This design was run with a modified .lib file in place of the original IHP SG13G2 PDK's. Gate delays, capacitances and power were changed (see the excerpt below), so these are not the results of the original IHP SG13G2. The PDK's .lef, .gds and wire RC files are unchanged.

<file path="config.mk">
export PLATFORM = ihp-sg13g2
export DESIGN_NAME = tcounter_b_core_flat
export DESIGN_NICKNAME = d
export VERILOG_FILES = /design/src/rtl/tcounter_b_if.sv /design/src/rtl/tcounter_b_core.sv /design/src/flat_wrapper.sv
export SDC_FILE = /design/constraint.sdc
export NUM_CORES = 1
export LEC_CHECK = 0
export ABC_AREA = 0
export BUFFER_PORTS_ARGS = -buffer_cell sg13g2_buf_2
export CAP_MARGIN = 30
export CORE_AREA = 20 20 153 156
export CTS_BUF_LIST = sg13g2_buf_8
export DETAILED_ROUTE_END_ITERATION = 7
export DIE_AREA = 0 0 173 176
export GPL_TIMING_DRIVEN = 0
export LIB_FILES = /design/modified/sg13g2_stdcell_typ_1p20V_25C.lib
export PLACE_DENSITY = 0.6
export SLEW_MARGIN = 20
export SYNTH_ARGS = -nofsm -noshare
export SYNTH_HDL_FRONTEND = slang
export SYNTH_SLANG_ARGS = --single-unit
</file>
<file path="constraint.sdc">
create_clock -name clk -period 2.9 [get_ports clk]
set_clock_uncertainty 0.05 [all_clocks]
set_input_delay 0.29 -clock clk [delete_from_list [all_inputs] [get_ports clk]]
set_output_delay 0.29 -clock clk [all_outputs]
set_load 0.02 [all_outputs]
</file>
<file path="src/rtl/tcounter_b_if.sv">
// Control/status bundle for the tcounter_b timer: start/stop/config in,
// count and event status out.
interface tcounter_b_if #(
  parameter int WIDTH   = 16,
  parameter int PRESC_W = 8,
  parameter int MCNT_W  = 8
);
  logic               start_i;
  logic               stop_i;
  logic               one_shot_i;
  logic [PRESC_W-1:0] prescale_i;
  logic [WIDTH-1:0]   compare_i;
  logic [WIDTH-1:0]   count_o;
  logic               running_o;
  logic               done_o;
  logic               match_o;
  logic [MCNT_W-1:0]  match_count_o;

  modport master (
    output start_i, stop_i, one_shot_i, prescale_i, compare_i,
    input  count_o, running_o, done_o, match_o, match_count_o
  );

  modport slave (
    input  start_i, stop_i, one_shot_i, prescale_i, compare_i,
    output count_o, running_o, done_o, match_o, match_count_o
  );
endinterface

</file>
<file path="src/rtl/tcounter_b_core.sv">
// Prescaled up-counting timer with compare match, one-shot/auto-reload modes,
// a single-cycle match pulse and a wrapping match event counter.
module tcounter_b_core #(
  parameter int WIDTH   = 16,
  parameter int PRESC_W = 8,
  parameter int MCNT_W  = 8
) (
  input  logic        clk,
  input  logic        reset,
  tcounter_b_if.slave bus
);
  typedef enum logic [1:0] {IDLE, RUN, DONE} state_t;

  state_t             state;
  logic [WIDTH-1:0]   count;
  logic [PRESC_W-1:0] presc;
  logic [MCNT_W-1:0]  mcnt;
  logic               running, done, match;
  logic               one_shot_q;
  logic [PRESC_W-1:0] prescale_q;
  logic [WIDTH-1:0]   compare_q;

  always_ff @(posedge clk) begin
    if (reset) begin
      state      <= IDLE;
      count      <= '0;
      presc      <= '0;
      mcnt       <= '0;
      running    <= 1'b0;
      done       <= 1'b0;
      match      <= 1'b0;
      one_shot_q <= 1'b0;
      prescale_q <= '0;
      compare_q  <= '0;
    end else begin
      match <= 1'b0;
      if (bus.stop_i) begin
        // stop beats start; in IDLE it is a no-op and any start is dropped
        if (state != IDLE) begin
          state   <= IDLE;
          presc   <= '0;
          running <= 1'b0;
          done    <= 1'b0;
        end
      end else if (bus.start_i) begin
        state      <= RUN;
        count      <= '0;
        presc      <= '0;
        mcnt       <= '0;
        running    <= 1'b1;
        done       <= 1'b0;
        one_shot_q <= bus.one_shot_i;
        prescale_q <= bus.prescale_i;
        compare_q  <= bus.compare_i;
      end else if (state == RUN) begin
        if (presc == prescale_q) begin
          presc <= '0;
          if (count == compare_q) begin
            match <= 1'b1;
            mcnt  <= mcnt + 1'b1;
            if (one_shot_q) begin
              state   <= DONE;
              running <= 1'b0;
              done    <= 1'b1;
            end else begin
              count <= '0;
            end
          end else begin
            count <= count + 1'b1;
          end
        end else begin
          presc <= presc + 1'b1;
        end
      end
    end
  end

  assign bus.count_o       = count;
  assign bus.running_o     = running;
  assign bus.done_o        = done;
  assign bus.match_o       = match;
  assign bus.match_count_o = mcnt;
endmodule

</file>
<file path="src/flat_wrapper.sv">
// flat-port wrapper written by rule: the top's interface ports become plain ports
module tcounter_b_core_flat 
#(
  parameter int WIDTH   = 16,
  parameter int PRESC_W = 8,
  parameter int MCNT_W  = 8
)
  (clk, reset, bus_start_i, bus_stop_i, bus_one_shot_i, bus_prescale_i, bus_compare_i, bus_count_o, bus_running_o, bus_done_o, bus_match_o, bus_match_count_o);
  tcounter_b_if #(.WIDTH(WIDTH), .PRESC_W(PRESC_W), .MCNT_W(MCNT_W)) bus_i ();
  input  logic clk;
  input  logic reset;
  input wire logic [$bits(bus_i.start_i)-1:0] bus_start_i;
  input wire logic [$bits(bus_i.stop_i)-1:0] bus_stop_i;
  input wire logic [$bits(bus_i.one_shot_i)-1:0] bus_one_shot_i;
  input wire logic [$bits(bus_i.prescale_i)-1:0] bus_prescale_i;
  input wire logic [$bits(bus_i.compare_i)-1:0] bus_compare_i;
  output wire logic [$bits(bus_i.count_o)-1:0] bus_count_o;
  output wire logic [$bits(bus_i.running_o)-1:0] bus_running_o;
  output wire logic [$bits(bus_i.done_o)-1:0] bus_done_o;
  output wire logic [$bits(bus_i.match_o)-1:0] bus_match_o;
  output wire logic [$bits(bus_i.match_count_o)-1:0] bus_match_count_o;
  assign bus_i.start_i = bus_start_i;
  assign bus_i.stop_i = bus_stop_i;
  assign bus_i.one_shot_i = bus_one_shot_i;
  assign bus_i.prescale_i = bus_prescale_i;
  assign bus_i.compare_i = bus_compare_i;
  assign bus_count_o = bus_i.count_o;
  assign bus_running_o = bus_i.running_o;
  assign bus_done_o = bus_i.done_o;
  assign bus_match_o = bus_i.match_o;
  assign bus_match_count_o = bus_i.match_count_o;
  tcounter_b_core #(.WIDTH(WIDTH), .PRESC_W(PRESC_W), .MCNT_W(MCNT_W)) u_core (.clk(clk), .reset(reset), .bus(bus_i));
endmodule
</file>
<file path="ihp-sg13g2_excerpts/config.mk">
# Some lines of ihp-sg13g2/config.mk
# The design's config.mk overrides what is set with ?=.
export DONT_USE_CELLS += \
sg13g2_lgcp_1 \
sg13g2_sighold \
sg13g2_slgcp_1 \
sg13g2_dfrbp_2
export IO_PLACER_V ?= Metal2
export IO_PLACER_H ?= Metal3
export MIN_ROUTING_LAYER    ?= Metal2
export MAX_ROUTING_LAYER    ?= Metal5
</file>
<file path="ihp-sg13g2_excerpts/tech.lef">
# Some lines of ihp-sg13g2/lef/sg13g2_tech.lef
LAYER Metal2
  TYPE ROUTING ;
  DIRECTION VERTICAL ;
  PITCH 0.48 ;
  WIDTH 0.20 ;
END Metal2
LAYER Metal3
  TYPE ROUTING ;
  DIRECTION HORIZONTAL ;
  PITCH 0.42 ;
  WIDTH 0.20 ;
END Metal3
LAYER Metal4
  TYPE ROUTING ;
  DIRECTION VERTICAL ;
  PITCH 0.48 ;
  WIDTH 0.20 ;
END Metal4
LAYER Metal5
  TYPE ROUTING ;
  DIRECTION HORIZONTAL ;
  PITCH 0.42 ;
  WIDTH 0.20 ;
END Metal5
# Some lines of ihp-sg13g2/lef/sg13g2_stdcell.lef
SITE CoreSite
  CLASS CORE ;
  SIZE 0.48 BY 3.78 ;
END CoreSite
</file>
<file path="ihp-sg13g2_excerpts/setRC.tcl">
# Some lines of ihp-sg13g2/setRC.tcl
# Resistance in kohm and capacitance in pF, per um of wire. Final timing uses extracted values instead.
set_layer_rc -layer Metal2 -resistance 2.53519E-03 -capacitance 1.69121E-04
set_layer_rc -layer Metal3 -resistance 1.54329E-03 -capacitance 1.82832E-04
set_layer_rc -layer Metal4 -resistance 6.31424E-04 -capacitance 1.66454E-04
set_layer_rc -layer Metal5 -resistance 6.84051E-04 -capacitance 8.57431E-05
set_wire_rc -signal -resistance 2.07259E-03 -capacitance 1.73072E-04
set_wire_rc -clock -resistance 2.48603E-03 -capacitance 1.44812E-04
</file>
<file path="ihp-sg13g2_excerpts/modified/cells.lib">
/* Modified .lib (not the original IHP SG13G2 values) */
/* Excerpt of the modified library that the flow read. Cells: for some kinds of gate, the type with
   the most instances after synthesis of the first run. Some cells of the worst setup path after
   layout of the first run are included. Some of that path's arcs have their delay table, with only
   the index points near the path's slews and loads. Of an arc's conditions, only those that set its
   delay on the path are kept. The other tables are samples, cut to their first index points.
   Everything else is left out. */
/* /design/modified/sg13g2_stdcell_typ_1p20V_25C.lib (modified) */
library (sg13g2_stdcell_typ_1p20V_25C) {
  delay_model : table_lookup;
  capacitive_load_unit (1,pf);
  leakage_power_unit : "1pW";
  time_unit : "1ns";
  voltage_unit : "1V";
  nom_voltage : 1.2;
  power_lut_template (POWER_7x7ds1) {
    variable_1 : input_transition_time;
    variable_2 : total_output_net_capacitance;
  }
  lu_table_template (TIMING_DELAY_7x7ds1) {
    variable_1 : input_net_transition;
    variable_2 : total_output_net_capacitance;
  }
  power_lut_template (passive_POWER_7x1ds1) {
    variable_1 : input_transition_time;
  }
  cell (sg13g2_a21oi_1) {
    area : 9.072;
    cell_leakage_power : 277.034;
    pin (Y) {
      direction : "output";
      function : "!((A1*A2)+B1)";
      internal_power () {
        related_pin : "B1";
        rise_power (POWER_7x7ds1) {
          index_1 ("0.0186, 0.0966, 0.174");
          index_2 ("0.001, 0.0234, 0.039");
          values ( \
            "0.00227092, 0.00272402, 0.00268222", \
            "0.00221073, 0.00247201, 0.00252065", \
            "0.00236667, 0.00239449, 0.00245475" \
          );
        }
      }
    }
    pin (A1) {
      direction : "input";
      capacitance : 0.00355643;
    }
    pin (A2) {
      direction : "input";
      capacitance : 0.0035984;
    }
    pin (B1) {
      direction : "input";
      capacitance : 0.00339638;
    }
  }
  cell (sg13g2_a221oi_1) {
    area : 14.5152;
    pin (Y) {
      direction : "output";
      function : "!((A1*A2)+(B1*B2)+C1)";
      timing () {
        related_pin : "B2";
        timing_sense : negative_unate;
        timing_type : combinational;
        when : "(A1 * !A2 * B1 * !C1)";
        cell_rise (TIMING_DELAY_7x7ds1) {
          index_1 ("0.0186, 0.0966, 0.174, 0.3294");
          index_2 ("0.001, 0.0234");
          values ( \
            "0.0751352, 0.21483", \
            "0.0953869, 0.236313", \
            "0.110242, 0.255039", \
            "0.133041, 0.291192" \
          );
        }
      }
    }
    pin (A1) {
      direction : "input";
      capacitance : 0.00350053;
    }
    pin (A2) {
      direction : "input";
      capacitance : 0.00354291;
    }
    pin (B1) {
      direction : "input";
      capacitance : 0.00345095;
    }
    pin (B2) {
      direction : "input";
      capacitance : 0.0035643;
    }
    pin (C1) {
      direction : "input";
      capacitance : 0.00336996;
    }
  }
  cell (sg13g2_and2_1) {
    area : 9.072;
    cell_leakage_power : 389.436;
    pin (X) {
      direction : "output";
      function : "(A*B)";
    }
    pin (A) {
      direction : "input";
      capacitance : 0.00376299;
    }
    pin (B) {
      direction : "input";
      capacitance : 0.00375346;
    }
  }
  cell (sg13g2_and4_1) {
    area : 14.5152;
    pin (X) {
      direction : "output";
      function : "(A*B*C*D)";
      timing () {
        related_pin : "A";
        timing_sense : positive_unate;
        timing_type : combinational;
        cell_fall (TIMING_DELAY_7x7ds1) {
          index_1 ("0.0186, 0.0966");
          index_2 ("0.001, 0.0234");
          values ( \
            "0.0692644, 0.131382", \
            "0.108219, 0.171752" \
          );
        }
      }
    }
    pin (A) {
      direction : "input";
      capacitance : 0.00350726;
    }
    pin (B) {
      direction : "input";
      capacitance : 0.00369377;
    }
    pin (C) {
      direction : "input";
      capacitance : 0.00368696;
    }
    pin (D) {
      direction : "input";
      capacitance : 0.00369874;
    }
  }
  cell (sg13g2_buf_1) {
    area : 7.2576;
    cell_leakage_power : 268.07;
    pin (X) {
      direction : "output";
      function : "A";
    }
    pin (A) {
      direction : "input";
      capacitance : 0.00285187;
    }
  }
  cell (sg13g2_buf_2) {
    area : 9.072;
    pin (X) {
      direction : "output";
      function : "A";
      timing () {
        related_pin : "A";
        timing_sense : positive_unate;
        timing_type : combinational;
        cell_rise (TIMING_DELAY_7x7ds1) {
          index_1 ("0.0186, 0.0966");
          index_2 ("0.001, 0.0468, 0.078");
          values ( \
            "0.0403692, 0.0908654, 0.122376", \
            "0.067326, 0.118601, 0.150077" \
          );
        }
      }
    }
    pin (A) {
      direction : "input";
      capacitance : 0.00330027;
    }
  }
  cell (sg13g2_dfrbpq_1) {
    area : 48.9888;
    cell_leakage_power : 1230.34;
    pin (Q) {
      direction : "output";
      function : "IQ";
      timing () {
        related_pin : "CLK";
        timing_sense : non_unate;
        timing_type : rising_edge;
        cell_rise (TIMING_DELAY_7x7ds1) {
          index_1 ("0.0186, 0.0966");
          index_2 ("0.0234, 0.039, 0.0648");
          values ( \
            "0.141796, 0.169518, 0.215515", \
            "0.166209, 0.194006, 0.239773" \
          );
        }
      }
    }
    pin (CLK) {
      direction : "input";
      capacitance : 0.00379446;
      internal_power () {
        rise_power (passive_POWER_7x1ds1) {
          index_1 ("0.0186, 0.0966, 0.174");
          values ( \
            "0.0141399, 0.0136454, 0.0136792" \
          );
        }
      }
    }
    pin (D) {
      direction : "input";
      capacitance : 0.00194488;
    }
    pin (RESET_B) {
      direction : "input";
      capacitance : 0.00696872;
    }
    ff (IQ,IQN) {
      clear : "RESET_B'";
      clocked_on : "CLK";
      next_state : "D";
    }
  }
  cell (sg13g2_inv_1) {
    area : 5.4432;
    cell_leakage_power : 80.6441;
    pin (Y) {
      direction : "output";
      function : "!(A)";
      timing () {
        related_pin : "A";
        timing_sense : negative_unate;
        timing_type : combinational;
        cell_rise (TIMING_DELAY_7x7ds1) {
          index_1 ("0.0186, 0.0966, 0.174");
          index_2 ("0.001, 0.0234, 0.039");
          values ( \
            "0.013984, 0.0577299, 0.0871332", \
            "0.0270867, 0.0866177, 0.117193", \
            "0.0336323, 0.1095, 0.143641" \
          );
        }
      }
    }
    pin (A) {
      direction : "input";
      capacitance : 0.00286745;
    }
  }
  cell (sg13g2_mux2_1) {
    area : 18.144;
    cell_leakage_power : 497.605;
    pin (X) {
      direction : "output";
      function : "(!S*A0)+(S*A1)";
      timing () {
        related_pin : "S";
        timing_sense : negative_unate;
        timing_type : combinational;
        when : "(A0 * !A1)";
        cell_rise (TIMING_DELAY_7x7ds1) {
          index_1 ("0.0186, 0.0966, 0.174, 0.3294");
          index_2 ("0.001, 0.0234");
          values ( \
            "0.0889827, 0.142299", \
            "0.114625, 0.168021", \
            "0.130571, 0.183948", \
            "0.153205, 0.206631" \
          );
        }
      }
    }
    pin (A0) {
      direction : "input";
      capacitance : 0.00308641;
    }
    pin (A1) {
      direction : "input";
      capacitance : 0.00320192;
    }
    pin (S) {
      direction : "input";
      capacitance : 0.00560584;
    }
  }
  cell (sg13g2_nand2_1) {
    area : 7.2576;
    cell_leakage_power : 143.805;
    pin (Y) {
      direction : "output";
      function : "!(A*B)";
      internal_power () {
        related_pin : "B";
        rise_power (POWER_7x7ds1) {
          index_1 ("0.0186, 0.0966");
          index_2 ("0.001, 0.0234");
          values ( \
            "0.00164961, 0.00177438", \
            "0.0015206, 0.00165926" \
          );
        }
      }
    }
    pin (A) {
      direction : "input";
      capacitance : 0.00378057;
    }
    pin (B) {
      direction : "input";
      capacitance : 0.00390134;
    }
  }
  cell (sg13g2_nand4_1) {
    area : 10.8864;
    pin (Y) {
      direction : "output";
      function : "!(A*B*C*D)";
      timing () {
        related_pin : "A";
        timing_sense : negative_unate;
        timing_type : combinational;
        cell_fall (TIMING_DELAY_7x7ds1) {
          index_1 ("0.0186, 0.0966, 0.174");
          index_2 ("0.001, 0.0234");
          values ( \
            "0.0491423, 0.203141", \
            "0.0716241, 0.231771", \
            "0.0874646, 0.260361" \
          );
        }
      }
    }
    pin (A) {
      direction : "input";
      capacitance : 0.00376105;
    }
    pin (B) {
      direction : "input";
      capacitance : 0.00394355;
    }
    pin (C) {
      direction : "input";
      capacitance : 0.00396808;
    }
    pin (D) {
      direction : "input";
      capacitance : 0.00392914;
    }
  }
  cell (sg13g2_nor3_1) {
    area : 9.072;
    cell_leakage_power : 134.069;
    pin (Y) {
      direction : "output";
      function : "!(A+B+C)";
    }
    pin (A) {
      direction : "input";
      capacitance : 0.00331208;
    }
    pin (B) {
      direction : "input";
      capacitance : 0.00332449;
    }
    pin (C) {
      direction : "input";
      capacitance : 0.00318864;
    }
  }
  cell (sg13g2_nor4_2) {
    area : 21.7728;
    pin (Y) {
      direction : "output";
      function : "!(A+B+C+D)";
      timing () {
        related_pin : "A";
        timing_sense : negative_unate;
        timing_type : combinational;
        cell_fall (TIMING_DELAY_7x7ds1) {
          index_1 ("0.0186, 0.0966, 0.174");
          index_2 ("0.001, 0.0468, 0.078");
          values ( \
            "0.019068, 0.0580856, 0.0827538", \
            "0.0423587, 0.0910634, 0.116928", \
            "0.0566306, 0.117132, 0.146597" \
          );
        }
      }
    }
    pin (A) {
      direction : "input";
      capacitance : 0.00633477;
    }
    pin (B) {
      direction : "input";
      capacitance : 0.00628888;
    }
    pin (C) {
      direction : "input";
      capacitance : 0.00623927;
    }
    pin (D) {
      direction : "input";
      capacitance : 0.00608737;
    }
  }
  cell (sg13g2_o21ai_1) {
    area : 9.072;
    cell_leakage_power : 172.23;
    pin (Y) {
      direction : "output";
      function : "!((A1+A2)*B1)";
      timing () {
        related_pin : "A1";
        timing_sense : negative_unate;
        timing_type : combinational;
        cell_rise (TIMING_DELAY_7x7ds1) {
          index_1 ("0.0186, 0.0966, 0.174");
          index_2 ("0.001, 0.0234, 0.039");
          values ( \
            "0.0474575, 0.158775, 0.234999", \
            "0.0676973, 0.181783, 0.258207", \
            "0.0808576, 0.201473, 0.278177" \
          );
        }
      }
    }
    pin (A1) {
      direction : "input";
      capacitance : 0.00370871;
    }
    pin (A2) {
      direction : "input";
      capacitance : 0.00367466;
    }
    pin (B1) {
      direction : "input";
      capacitance : 0.00353059;
    }
  }
  cell (sg13g2_or2_1) {
    area : 9.072;
    cell_leakage_power : 220.598;
    pin (X) {
      direction : "output";
      function : "(A+B)";
      timing () {
        related_pin : "A";
        timing_sense : positive_unate;
        timing_type : combinational;
        cell_rise (TIMING_DELAY_7x7ds1) {
          index_1 ("0.0186, 0.0966, 0.174");
          index_2 ("0.001, 0.0234, 0.039");
          values ( \
            "0.0417114, 0.0905323, 0.122673", \
            "0.0692125, 0.118421, 0.1506", \
            "0.0869478, 0.136799, 0.168949" \
          );
        }
      }
    }
    pin (A) {
      direction : "input";
      capacitance : 0.00316;
    }
    pin (B) {
      direction : "input";
      capacitance : 0.00294031;
    }
  }
  cell (sg13g2_tiehi) {
    area : 7.2576;
    cell_leakage_power : 92.9058;
    pin (L_HI) {
      direction : "output";
      function : "1";
    }
  }
  cell (sg13g2_xor2_1) {
    area : 14.5152;
    cell_leakage_power : 364.089;
    pin (X) {
      direction : "output";
      function : "(A^B)";
      timing () {
        related_pin : "A";
        timing_sense : positive_unate;
        timing_type : combinational;
        when : "!B";
        cell_rise (TIMING_DELAY_7x7ds1) {
          index_1 ("0.0966, 0.174");
          index_2 ("0.001, 0.0234");
          values ( \
            "0.126094, 0.280522", \
            "0.15499, 0.308684" \
          );
        }
      }
    }
    pin (A) {
      direction : "input";
      capacitance : 0.00775611;
    }
    pin (B) {
      direction : "input";
      capacitance : 0.00693307;
    }
  }
}
</file>
The following results are with the modified .lib, not the original.
======== Yosys cells after proc, flatten, opt, wreduce, memory -nomap -nowiden ========
Cells that the tools add are included.
storage, ports and cells
  register bits after elaboration ......... 62
  input bits .............................. 29
  output and inout port bits .............. 27
  word-level logic and storage cells ...... 70
cells by class
  add/subtract/negate cells ............... 3
  equal/unequal tests ..................... 5
  muxes and demuxes ....................... 35
  bitwise operators ....................... 3
  reductions and logical operators ........ 14
operators by type and width
  operator                                                                count
  16-bit 2-to-1 mux                                                       5
  8-bit 2-to-1 mux                                                        9
  16-bit by 1-bit adder with 16-bit output (second input constant)        1
  8-bit by 1-bit adder with 8-bit output (second input constant)          2
  16-bit equality test                                                    1
  1-bit 2-to-1 mux                                                        14
  2-bit 2-to-1 mux                                                        7
  3-bit nonzero test                                                      4
  8-bit equality test                                                     1
  4-bit AND reduction                                                     2
  2-bit nonzero test                                                      4
  5-bit AND reduction                                                     1
  5-bit OR reduction                                                      1
  2-bit AND reduction                                                     2
  3-bit != test (second input constant)                                   1
  1-bit NOT                                                               3
  2-bit by 1-bit equality test with 1-bit output (second input constant)  1
  2-bit by 1-bit != test with 1-bit output (second input constant)        1

======== Longest topological paths before layout ========
Gate-level depths: netlist of the first run.
  depth after elaboration ................. 6
  gate-level depth with buffers ........... 9
  gate-level depth less buffers ........... 6

======== Least setup slack after synthesis of the first run ========
OpenSTA, ideal clock, no wires.
  path type ............................... in2reg
  start point ............................. in bus_stop_i
  end point ............................... reg u_core.presc[7]
  library setup time ...................... 0.077 ns
  data arrival time ....................... 1.102 ns
  data required time ...................... 2.773 ns
  setup slack ............................. 1.671 ns
  cell stages on the path ................. 7
  path buffers ............................ 1
  cells stage by stage .................... nand2b_1 buf_2 nand3_1 and4_2 nand4_1 xor2_1 nor2_1
on the way
  longest elaborated chain between the ends .. 2
  elaborated cells on any way between the ends .. 4
  classes of those cells .................. eq/ne (1); mux (1); reduce/logical (2)
ends and longest elaborated chain
  item                                                                                             RTL line               text
  start, declared                                                                                  flat_wrapper.sv:13     input wire logic [$bits(bus_i.stop_i)-1:0] bus_stop_i;
  2-bit by 1-bit != test with 1-bit output (no source line) or 3-bit nonzero test (tied branches)  n/a
  2-bit AND reduction (no source line)                                                             n/a
  end signal, assigned                                                                             tcounter_b_core.sv:72  presc <= presc + 1'b1;
  end, declared                                                                                    tcounter_b_core.sv:16  logic [PRESC_W-1:0] presc;
Parallel ways exist; a longest one is shown, timed or not.
A chain may end at the register's enable or synchronous reset.

======== Worst setup path in the final report of the first run ========
  start point ............................. reg u_core.count[7], in the netlist u_core.bus.count_o[7]
  end point ............................... reg u_core.count[15], in the netlist u_core.bus.count_o[15]
on the way
  longest elaborated chain between the ends .. 5
  elaborated cells on any way between the ends .. 8
  classes of those cells .................. add/sub (1); eq/ne (2); mux (4); reduce/logical (1)
ends and longest elaborated chain
  item                                                                              RTL line                                      text
  start, declared                                                                   tcounter_b_core.sv:15                         logic [WIDTH-1:0] count;
  start signal, assigned                                                            tcounter_b_core.sv:69                         count <= count + 1'b1;
  16-bit by 1-bit adder with 16-bit output or 16-bit equality test (tied branches)  tcounter_b_core.sv:69, tcounter_b_core.sv:58
  16-bit 2-to-1 mux                                                                 tcounter_b_core.sv:58                         if (count == compare_q) begin
  16-bit 2-to-1 mux                                                                 tcounter_b_core.sv:56                         if (presc == prescale_q) begin
  16-bit 2-to-1 mux                                                                 tcounter_b_core.sv:55                         end else if (state == RUN) begin
  16-bit 2-to-1 mux                                                                 tcounter_b_core.sv:45                         end else if (bus.start_i) begin
Parallel ways exist; a longest one is shown, timed or not. The select of a mux whose other input is x is not followed.

======== The excerpt's cells in the synthesized netlist of the first run ========
cells by type
  cell                           count  area of all instances (µm²)
  nand2_1                        65     471.7
  dfrbpq_1                       60     2,939.3
  a21oi_1                        38     344.7
  xor2_1                         22     319.3
  nor3_1                         22     199.6
  inv_1                          18     98.0
  nand4_1                        17     185.1
  buf_1                          13     94.3
  mux2_1                         11     199.6
  and2_1                         8      72.6
  buf_2                          7      63.5
  or2_1                          5      45.4
  nor4_2                         4      87.1
  a221oi_1                       4      58.1
  o21ai_1                        3      27.2
  and4_1                         2      29.0
  tiehi                          1      7.3
  types not in the excerpt (15)  80     850.8
  all cells                      380    6,092.6

======== Cell delays on the worst setup path of the routed design of the first run ========
Extracted parasitics: loads include the wires, and delays are computed at the effective capacitance, not at the whole load.
start of the path
  path type ............................... reg2reg
  launch clock arrival .................... 0.1677 ns
arcs
  cell      timing arc  transitions  input wire delay (ns)  input transition (ns)  fanout  output load (pF)  arc delay (ns)
  dfrbpq_1  CLK->Q      rise->rise   0.0000                 0.0211                 8       0.0442            0.1790
  xor2_1    A->X        rise->rise   0.0010                 0.1177                 1       0.0082            0.1835
  nor4_2    A->Y        rise->fall   0.0001                 0.1135                 2       0.0113            0.0570
  and4_1    A->X        fall->fall   0.0002                 0.0375                 1       0.0047            0.0889
  buf_2     A->X        fall->fall   0.0000                 0.0311                 2       0.0174            0.0639
  buf_1     A->X        fall->fall   0.0002                 0.0279                 8       0.0469            0.1178
  a221oi_1  B2->Y       fall->rise   0.0002                 0.1076                 1       0.0047            0.1210
  buf_2     A->X        rise->rise   0.0000                 0.0910                 6       0.0399            0.1082
  buf_4     A->X        rise->rise   0.0008                 0.0656                 3       0.0184            0.0794
  buf_1     A->X        rise->rise   0.0002                 0.0262                 8       0.0513            0.1408
  nand4_1   A->Y        rise->fall   0.0002                 0.1538                 1       0.0084            0.1396
  mux2_1    S->X        fall->rise   0.0001                 0.1204                 1       0.0026            0.1233
end of the path
  data arrival time ....................... 1.5730 ns
  data required time ...................... 2.9429 ns
  setup slack ............................. 1.3698 ns

The following results are with the modified .lib, not the original.
==> results of run 1 <==
-- power groups by stage --
| stage | Clock, uW | Combinational, uW | Sequential (uW) |
|---|---|---|---|
| after floorplan | 0 | 90.3 | 1480 |
| after detailed placement | 0 | 141 | 1490 |
| after global routing | 833 | 157 | 1480 |
| final | 786 | 142 | 1480 |
| after CTS | 798 | 141 | 1480 |
| after global placement | 0 | 128 | 1490 |
-- area by class of cell --
cell class	instances	area, sq um
clock buffer	17	401
timing repair buffer	75	642
fill	1120	9940
tie	60	435
buffer	21	172
sequential	60	2940
multi-input combinational	280	2880
clock inverter	4	21.8
inverter	18	98.0
-- stage by stage --
| stage | cells | setup slack, ns | utilization [%] |
|---|---|---|---|
| 6_report | 535 | 1.37 | 43.3 |
| 5_1_grt | 535 | 1.27 | 43.3 |
| 4_1_cts | 535 | 1.35 | 43.3 |
| 3_5_place_dp | 514 | 1.20 | 40.9 |
| 3_3_place_gp | 493 | 1.48 | 40.0 |
| 2_1_floorplan | 439 | 1.67 | - |
-- cell usage after synthesis --
library cell  instances  area (sq um)
nand2_1              65           472
dfrbpq_1             60          2940
a21oi_1              38           345
nor3_1               22           200
xor2_1               22           319
nor2_1               19           138
inv_1                18          98.0
nand4_1              17           185
xnor2_1              14           203
buf_1                13          94.3
nand3_1              13           118
mux2_1               11           200
and2_1                8          72.6
buf_2                 7          63.5
nor4_1                7          76.2
nand2b_1              5          45.4
nor2b_1               5          45.4
or2_1                 5          45.4
a21o_1                4          50.8
a221oi_1              4          58.1
nor4_2                4          87.1
a22oi_1               3          32.5
o21ai_1               3          27.2
and3_1                2          25.4
and4_1                2          29.0
nand3b_1              2          25.4
or4_1                 2          29.0
and4_2                1          16.3
buf_4                 1          14.5
nand2b_2              1          14.5
nor3_2                1          16.3
tiehi                 1          7.26
-- cells by family (layout without fill, tap and decap cells) --
logic type      Yosys count  count (layout)
compound gates           52              52
xor+xnor                 36              36
buf+inv                  39             135
flops                    60              60
mux                      11              11
other cells               1              60
simple gates            181             181
-- flip-flops by register name, summed over array words and instances (netlist names) --
signal	flops
u_core.bus.count_o	16
u_core.bus.done_o	1
u_core.bus.match_count_o	8
u_core.bus.match_o	1
u_core.compare_q	16
u_core.one_shot_q	1
u_core.presc	8
u_core.prescale_q	8
u_core.state	1
-- final timing paths --
path                                            start                endpoint  cells after the start
worst max register to register  u_core.bus.count_o[7]  u_core.bus.count_o[15]                     11
worst min register to register   u_core.compare_q[10]    u_core.compare_q[10]                      2
worst min-delay path             u_core.compare_q[10]    u_core.compare_q[10]                      2
worst max-delay path            u_core.bus.count_o[7]  u_core.bus.count_o[15]                     11
-- placed cells by master, fill, tap and decap left out, types with 5 or more instances in the layout --
master,instances
nor4_1,7
nand4_1,17
mux2_1,11
buf_2,61
xnor2_1,14
inv_1,22
nand3_1,13
buf_1,34
tiehi,60
xor2_1,22
and2_1,8
or2_1,5
nor3_1,22
nand2_1,65
a21oi_1,38
nor2b_1,5
nand2b_1,5
nor2_1,19
dfrbpq_1,60
buf_8,17
-- worst register-to-register path: stages (launching register included) --
cell and delay [ns]:
dfrbpq_1 0.18, xor2_1 0.18, nor4_2 0.06, and4_1 0.09, buf_2 0.06, buf_1 0.12
a221oi_1 0.12, buf_2 0.11, buf_4 0.08, buf_1 0.14, nand4_1 0.14, mux2_1 0.12
-- layer usage --
metal	global-route usage [%]	share of wire (%)	vias to the layer above	routed length [microns]
Metal2	15.5	55	1290	6950
Metal4	0	1.9	0	242
Metal1	-	-	1601	-
Metal5	0	0	-	0
Metal3	9.03	43	50	5500
==> summary.md, run 1 <==
| Metric | Value |
|---|---|
| Outcome | `complete, but fails checks` |
| Failing checks | `fanout limit` |
| Routed vias/inst | `5.50` |
| Switching Fraction | `16.6%` |
| P_leak | `1.09 uW` |
| Switch Pwr | `400 uW` |
| Worst Setup End Kind | `flop` |
| IO Port Bufs | `54` |
| Num CTS Buffers | `17` |
| Distinct cells, synth | `32` |
| Syn-to-layout area delta | `24.5%` |
| CP max stage delay | `0.18 ns` |
| Number of global-route vias before repair | `3,046` |
| Slowest stage cell, crit path | `dfrbpq_1` |
| CTS root buf | `buf_8` |
| Complex-gate fraction of the synthesized area | `8.43%` |
| Sink Count | `60` |
| CTS tree | `done` |
| Endpoints failing hold | `0` |
| Critical path buffer and inverter count | `5` |
| Largest net degree at the start of global routing | `17` |
| CTS H-tree lvls | `4` |
| DIE WIDTH | `173 microns` |
| Register area share after synthesis | `48.2%` |
| ANT cells | `0` |
| Pins over their fanout limit | `1` |
| Largest family of logic cells by synthesized area | `simple AND/OR/NAND/NOR gates` |
| Die footprint | `30,400 sq um` |
| Post-Syn Instances | `380` |
| Slew HR | `88.7%` |
| Initial antenna violation count | `0` |
| Routed Wire Length | `12.7 mm` |
| Worst EP required | `2.94 ns` |
| Min cycle time layout | `1.53 ns` |
| Placer Congestion | `0.517` |
| GRT Total Usage | `5.92%` |
| Clock share of power | `32.7%` |
| Mapped Area | `6090 sq um` |
| Simple-gate share of the synthesized area | `26.9%` |
| Starting DRC count in detailed routing | `142` |
| Mux cell area share after synthesis | `3.28%` |
| Post-route ant nets | `0` |
| Starting Density | `34.8%` |
| Xor and xnor fraction of the mapped netlist area | `8.58%` |
| Setup TNS | `0 ns` |
| Core ar. | `17,500 sq um` |
| Post-route cell area | `7590 sq um` |
| Share of cells above drive strength 1 | `16.1%` |
| Height of the chip | `176 microns` |
| DRT Pass-1 Iters | `4` |
| Yosys reg bits | `60` |
| CP Cell Sequence | `xor2_1, nor4_2, and4_1, buf_2, buf_1, a221oi_1, buf_2, buf_4, buf_1, nand4_1, mux2_1` |
| Worst Hold Class | `reg2reg` |
| Final HPWL DP | `10.0 mm` |
| Worst Path Max Fanout | `8` |
| DR WL/cell | `23.7 microns` |
| Internal Power | `2000 uW` |
| Total Nets Final | `562` |
| Worst path arrival time | `1.57 ns` |
| Min Hold Slack | `0.157 ns` |
| # resized after CTS | `0` |
| CP delay by family, top | `buffers and inverters` |
| Overflow after GRT | `0` |
| R2R setup slack | `1.37 ns` |
| Power per cell area | `317 nW/um^2` |
| Startpoint types | `flop` |
| Total power | `2400 uW` |
| Max Buffers Root-to-Sink | `2` |
| Max Fclk | `654 MHz` |
| Hold buffers post-CTS | `0` |
| Slew Viols, Final | `0` |
| Post-Place Cell Area | `7160 sq um` |
| Setup CP Type | `reg2reg` |
| Final setup fails | `0` |
| DRC Markers | `0` |
| Comb pwr share | `5.9%` |
| Clock latency on the worst-skew pair | `0.17 ns` |
| IO Pins | `56` |
| Post-Syn Area per Cell | `16.0 sq um` |
| Worst-Margin Slew | `0.284 ns` |
| VDD IR max | `3860 uV` |
| Post-route clock period utilization | `52.8%` |
| Flop pwr share | `61.4%` |
| Setup repair bufs after CTS | `0` |
| First-pass GRT wire length | `20.2 mm` |
| RSZ-0062 raised after global routing | `no` |
| Clk slew on worst S/H paths | `0.02 ns` |
| YS warnings | `1` |
| N_taps | `0` |
| Max_cap viols | `0` |
| Total number of vias | `2,941` |
| # rows | `35` |
No activity file was read; power rests on OpenSTA's default activity.
==> run 2, diff against run 1 <==
Settings changed: ABC_AREA 0 to 1, CORE_AREA 20 20 153 156 to 20 20 155 158, DIE_AREA 0 0 173 176 to 0 0 175 178, PLACE_DENSITY 0.6 to 0.61.
Clock period 2.9 ns to 1.35 ns, I/O delays scaled along.
The following results are with the modified .lib, not the original.
==> summary.md, run 2 <==
| Metric | Value |
|---|---|
| HP Start | `bus_compare_i[10]` |
| CTS H-tree lvls | `4` |
| # rows | `35` |
| Leading post-synthesis cells by cell area | `dfrbpq_1, nor2_1, a21oi_1` |
| Total number of vias | `2,928` |
| IO Pins | `56` |
| Largest net degree at the start of global routing | `17` |
| Power per cell area | `686 nW/um^2` |
| Overflow after GRT | `0` |
| Routed vias/inst | `4.95` |
| CTS tree | `done` |
| Failing checks | `fanout limit` |
| Min cycle time layout | `1.21 ns` |
| ANT cells | `0` |
| DRT Pass-1 Iters | `4` |
| Yosys top cell by area | `dfrbpq_1` |
| Core ar. | `17,800 sq um` |
| YS warnings | `1` |
| Top post-synthesis cells by count | `nor2_1, dfrbpq_1, inv_1` |
| Yosys reg bits | `60` |
| Endpoints failing hold | `0` |
| Slew HR | `92.2%` |
| Starting Density | `34.9%` |
| Setup repair bufs after CTS | `0` |
| Worst Hold Depth | `3` |
| Sink Count | `60` |
| Post-route cell area | `7640 sq um` |
| Share of cells above drive strength 1 | `22.7%` |
| VDD IR max | `12,300 uV` |
| DIE WIDTH | `175 microns` |
| RSZ-0062 raised after global routing | `no` |
| Max Buffers Root-to-Sink | `2` |
| R2R cell count | `12` |
| Commonest non-fill, non-tap cell in the layout | `nor2_1` |
| WHS Endpoint | `u_core.compare_q[10]` |
| Max Fclk | `828 MHz` |
| Post-route clock period utilization | `89.4%` |
| Distinct cells, synth | `22` |
| Post-Place Cell Area | `7210 sq um` |
| Worst Path Max Fanout | `8` |
| DRC Markers | `0` |
| Starting DRC count in detailed routing | `84` |
| Setup TNS | `0 ns` |
| Worst Setup End Kind | `flop` |
| Pins over their fanout limit | `1` |
| Final cell count without fillers | `591` |
| Total Nets Final | `618` |
| Startpoint types | `flop` |
| Most frequent cells in the layout | `nor2_1, inv_1, dfrbpq_1, tiehi, buf_2` |
| Flop pwr share | `61.4%` |
| Final core occ | `42.9%` |
| R2R Path End | `u_core.bus.count_o[14]` |
| IO Port Bufs | `55` |
| Wl on Metal2 | `6.67 mm` |
| First-pass GRT wire length | `19.9 mm` |
| Slew Viols, Final | `0` |
| Comb pwr share | `6.7%` |
| Clk slew on worst S/H paths | `0.02 ns` |
| Top cell type's share of synthesized area | `47.4%` |
| Post-Syn Instances | `444` |
| Clock latency on the worst-skew pair | `0.17 ns` |
| Top_reg_cell synth | `dfrbpq_1` |
| Final HPWL DP | `9.91 mm` |
| Routed Wire Length | `12.3 mm` |
| CTS root buf | `buf_8` |
| Metal3 routed WL | `5.63 mm` |
| Most common cell in the netlist | `nor2_1` |
| Worst EP required | `1.38 ns` |
| Outcome | `complete, but fails checks` |
| Post-route ant nets | `0` |
| Number of global-route vias before repair | `3,191` |
| P_leak | `1.09 uW` |
| Switch Pwr | `872 uW` |
| Inst Count DP | `570` |
| Worst Hold Class | `in2reg` |
| Initial antenna violation count | `0` |
| Post-Syn Area per Cell | `14.0 sq um` |
| Final setup fails | `0` |
| Setup CP Type | `reg2reg` |
| Placer Congestion | `0.495` |
| Register area share after synthesis | `47.4%` |
| Mapped Area | `6200 sq um` |
| GRT Total Usage | `5.78%` |
| N_taps | `0` |
| Num CTS Buffers | `17` |
| Min Hold Slack | `0.0270 ns` |
| Worst-Margin Slew | `0.196 ns` |
| R2R setup slack | `0.14 ns` |
| Worst reg2reg path startpoint | `u_core.bus.count_o[8]` |
| Worst path arrival time | `1.24 ns` |
| DR WL/cell | `20.9 microns` |
| Internal Power | `4360 uW` |
| # resized after CTS | `0` |
| Syn-to-layout area delta | `23.2%` |
| Metal4 routed WL | `48 microns` |
| Die footprint | `31,200 sq um` |
| Hold buffers post-CTS | `0` |
| Switching Fraction | `16.7%` |
| Height of the chip | `178 microns` |
| Clock share of power | `31.9%` |
| Max_cap viols | `0` |
==> run 2: cell types whose count changed after synthesis, moves of 9 or more <==
cell     delta
a21oi_1    +12
inv_1      +41
mux2_1     -11
nand2_1    -42
nand2_2     +9
nand3_1    -10
nand4_1    -16
nor2_1     +66
nor2_2     +21
nor2b_1    +29
nor3_2     +14
o21ai_1    +26
xnor2_1    -14
xor2_1     -22
==> run 2: worst max-delay path: stages, from the launching register on <==
cell	delay, ns
dfrbpq_1	0.16
inv_1	0.03
nor2b_1	0.04
nor2_1	0.04
nor2_2	0.04
nand2_1	0.05
nor3_2	0.13
nand3_1	0.11
nand2_2	0.11
buf_8	0.07
buf_1	0.16
nor3_1	0.05
nor3_1	0.08
==> run 2: per-stage QoR <==
stage	setup slack, ns	power (uW)
6_report	0.143	5240
4_1_cts	0.128	5280
3_3_place_gp	0.309	3570
3_5_place_dp	0.143	3590
2_1_floorplan	0.409	3470
5_1_grt	0.0313	5400
==> run 2: power by group through the flow <==
stage	Combinational (uW)	Sequential [uW]	Clock (uW)
after global placement	334	3230	0
after global routing	394	3220	1790
after CTS	351	3220	1710
final	348	3220	1670
after floorplan	237	3230	0
after detailed placement	350	3240	0
==> run 2: routing by layer <==
metal	global-route usage, %	vias up	part of all wire (%)
Metal5	0	-	0
Metal4	0	0	0.39
Metal3	9.53	11	46
Metal2	14.1	1229	54
Metal1	-	1688	-
==> run 2: final cells by class <==
type | count | area [sq um]
fillers | 1178 | 10100
inverters | 70 | 415
clock inverters | 4 | 21.8
repair buffers | 67 | 586
multi-input cells | 302 | 2720
tie cells | 60 | 435
clock buffers | 17 | 401
plain buffers | 11 | 114
flip-flops and latches | 60 | 2940
==> run 2: cells by family after synthesis <==
family,Yosys count,synth area share (%)
other cells,1,0.117
buf+inv,81,8.55
flops,60,47.4
simple gates,222,32.1
compound gates,80,11.8
==> run 2: worst max-delay path by stage <==
stage	startpoint	endpoint	slack (ns)	cells after the start
2_1_floorplan	u_core.bus.count_o[1]	u_core.bus.count_o[11]	0.41	12
3_3_place_gp	u_core.bus.count_o[8]	u_core.bus.count_o[11]	0.31	12
3_5_place_dp	u_core.bus.count_o[8]	u_core.bus.count_o[14]	0.14	12
4_1_cts	u_core.bus.count_o[8]	u_core.bus.count_o[14]	0.13	12
5_1_grt	u_core.bus.count_o[6]	u_core.bus.count_o[5]	0.03	13
6_report	u_core.bus.count_o[8]	u_core.bus.count_o[14]	0.14	12
==> run 3, diff against run 2 <==
Settings changed: BUFFER_PORTS_ARGS -buffer_cell sg13g2_buf_2 to -buffer_cell sg13g2_buf_4.
The following results are with the modified .lib, not the original.
==> summary.md, run 3 (synthesis results as in run 2) <==
| Metric | Value |
|---|---|
| Outcome | `complete, but fails checks` |
| Failing checks | `fanout limit` |
| Clock latency on the worst-skew pair | `0.17 ns` |
| DRC Markers | `0` |
| Metal4 GRT Util | `0%` |
| Max Fclk | `837 MHz` |
| Total Nets Final | `618` |
| CTS H-tree lvls | `4` |
| Initial antenna violation count | `0` |
| Slew Viols, Final | `0` |
| Clk slew on worst S/H paths | `0.02 ns` |
| Worst Setup End Kind | `flop` |
| Setup repair bufs after CTS | `0` |
| P_leak | `1.09 uW` |
| Sink Count | `60` |
| Worst Path Max Fanout | `8` |
| Share of cells above drive strength 1 | `22.8%` |
| Total power | `5270 uW` |
| Largest net degree at the start of global routing | `17` |
| Endpoints failing hold | `0` |
| DR WL/cell | `21.0 microns` |
| Metal3 Use GR | `9.26%` |
| N_taps | `0` |
| Metal4 routed WL | `106 microns` |
| Overflow after GRT | `0` |
| Pins over their fanout limit | `1` |
| Worst path arrival time | `1.23 ns` |
| CTS root buf | `buf_8` |
| Power per cell area | `664 nW/um^2` |
| Final setup fails | `0` |
| Starting DRC count in detailed routing | `125` |
| Global route hottest layer | `Metal2` |
| Syn-to-layout area delta | `28.0%` |
| Routed Wire Length | `12.4 mm` |
| Post-route ant nets | `0` |
| Num CTS Buffers | `17` |
| Most frequent cells in the layout | `nor2_1, inv_1, dfrbpq_1, tiehi, buf_4` |
| Min Hold Slack | `0.0267 ns` |
| DRT Pass-1 Iters | `4` |
| ANT cells | `0` |
| Routed vias/inst | `5.00` |
| # rows | `35` |
| CTS tree | `done` |
| Core ar. | `17,800 sq um` |
| Max Buffers Root-to-Sink | `2` |
| Starting Density | `34.9%` |
| Slew HR | `92.4%` |
| Number of global-route vias before repair | `3,211` |
| Commonest non-fill, non-tap cell in the layout | `nor2_1` |
| Height of the chip | `178 microns` |
| Placer Congestion | `0.496` |
| Max_cap viols | `0` |
| Worst Hold Class | `in2reg` |
| Setup CP Type | `reg2reg` |
| Min cycle time layout | `1.19 ns` |
| DIE WIDTH | `175 microns` |
| Die footprint | `31,200 sq um` |
| IO Pins | `56` |
| Metal2 GRT Util | `14.8%` |
| Metal3 routed WL | `5.55 mm` |
| VDD IR max | `11,800 uV` |
| Total number of vias | `2,957` |
| Worst-Margin Slew | `0.191 ns` |
| RSZ-0062 raised after global routing | `no` |
| First-pass GRT wire length | `20.1 mm` |
| Worst EP required | `1.38 ns` |
| Final HPWL DP | `9.90 mm` |
| GRT Total Usage | `5.83%` |
| Post-route clock period utilization | `88.5%` |
| Wl on Metal2 | `6.74 mm` |
| IO Port Bufs | `55` |
| Startpoint types | `flop` |
| Setup TNS | `0 ns` |
run 3: changes by cell type in the layout (fill, tap and decap cells not counted):
| cell | previous run | this run |
|---|---|---|
| buf_1 | 20 | 19 |
| buf_2 | 56 | 2 |
| buf_4 | 0 | 55 |
run 3: where the power goes:
part           internal (uW)  switching (uW)
Combinational            160             216
Clock                   1050             628
Sequential              3180            34.0
run 3: metal layers:
| layer | vias to the layer above | part of all wire (%) |
|---|---|---|
| Metal2 | 1237 | 54 |
| Metal4 | 0 | 0.85 |
| Metal1 | 1692 | - |
| Metal5 | - | 0 |
| Metal3 | 28 | 45 |
run 3: metrics by stage:
stage / cell area, sq um / util, % / worst slack (ns) / instances
2_1_floorplan: 6630 / - / 0.409 / 503
3_3_place_gp: 7430 / 41.8 / 0.301 / 558
3_5_place_dp: 7510 / 42.3 / 0.114 / 570
4_1_cts: 7940 / 44.6 / 0.0972 / 591
5_1_grt: 7940 / 44.6 / 0.0278 / 591
6_report: 7940 / 44.6 / 0.156 / 591
run 3: worst paths after layout:
kind	slack [ns]	depth (start not counted)	end	from
max	0.16	14	u_core.bus.count_o[6]	u_core.bus.count_o[8]
min	0.03	2	u_core.bus.match_count_o[1]	reset
max reg2reg	0.16	14	u_core.bus.count_o[6]	u_core.bus.count_o[8]
min reg2reg	0.14	2	u_core.bus.match_count_o[3]	u_core.bus.match_count_o[3]
run 3: final cells by class:
cell class                      count  area (sq um)
Multi-Input combinational cell    302          2720
Timing Repair Buffer               67           887
Clock buffer                       17           401
Sequential cell                    60          2940
Inverter                           70           415
Fill cell                        1120          9840
Buffer                             11           114
Clock inverter                      4          21.8
Tie cell                           60           435
run 3: worst max-delay path, cell delays in order (launching register included):
cell and delay (ns):
dfrbpq_1 0.16, inv_1 0.03, nor2b_1 0.04, nor2_1 0.04, nor2_2 0.05, nand2_1 0.06
nor3_2 0.14, nand2_2 0.07, nor2b_2 0.04, nor2_2 0.05, a21oi_1 0.06, inv_2 0.04
buf_8 0.06, buf_1 0.14, nor3_1 0.08
run 3: timing repair:
item,4_1_cts,5_1_grt
endpoints found under the setup margin,0,8
gates resized for setup,0,1
hold buffers,0,0
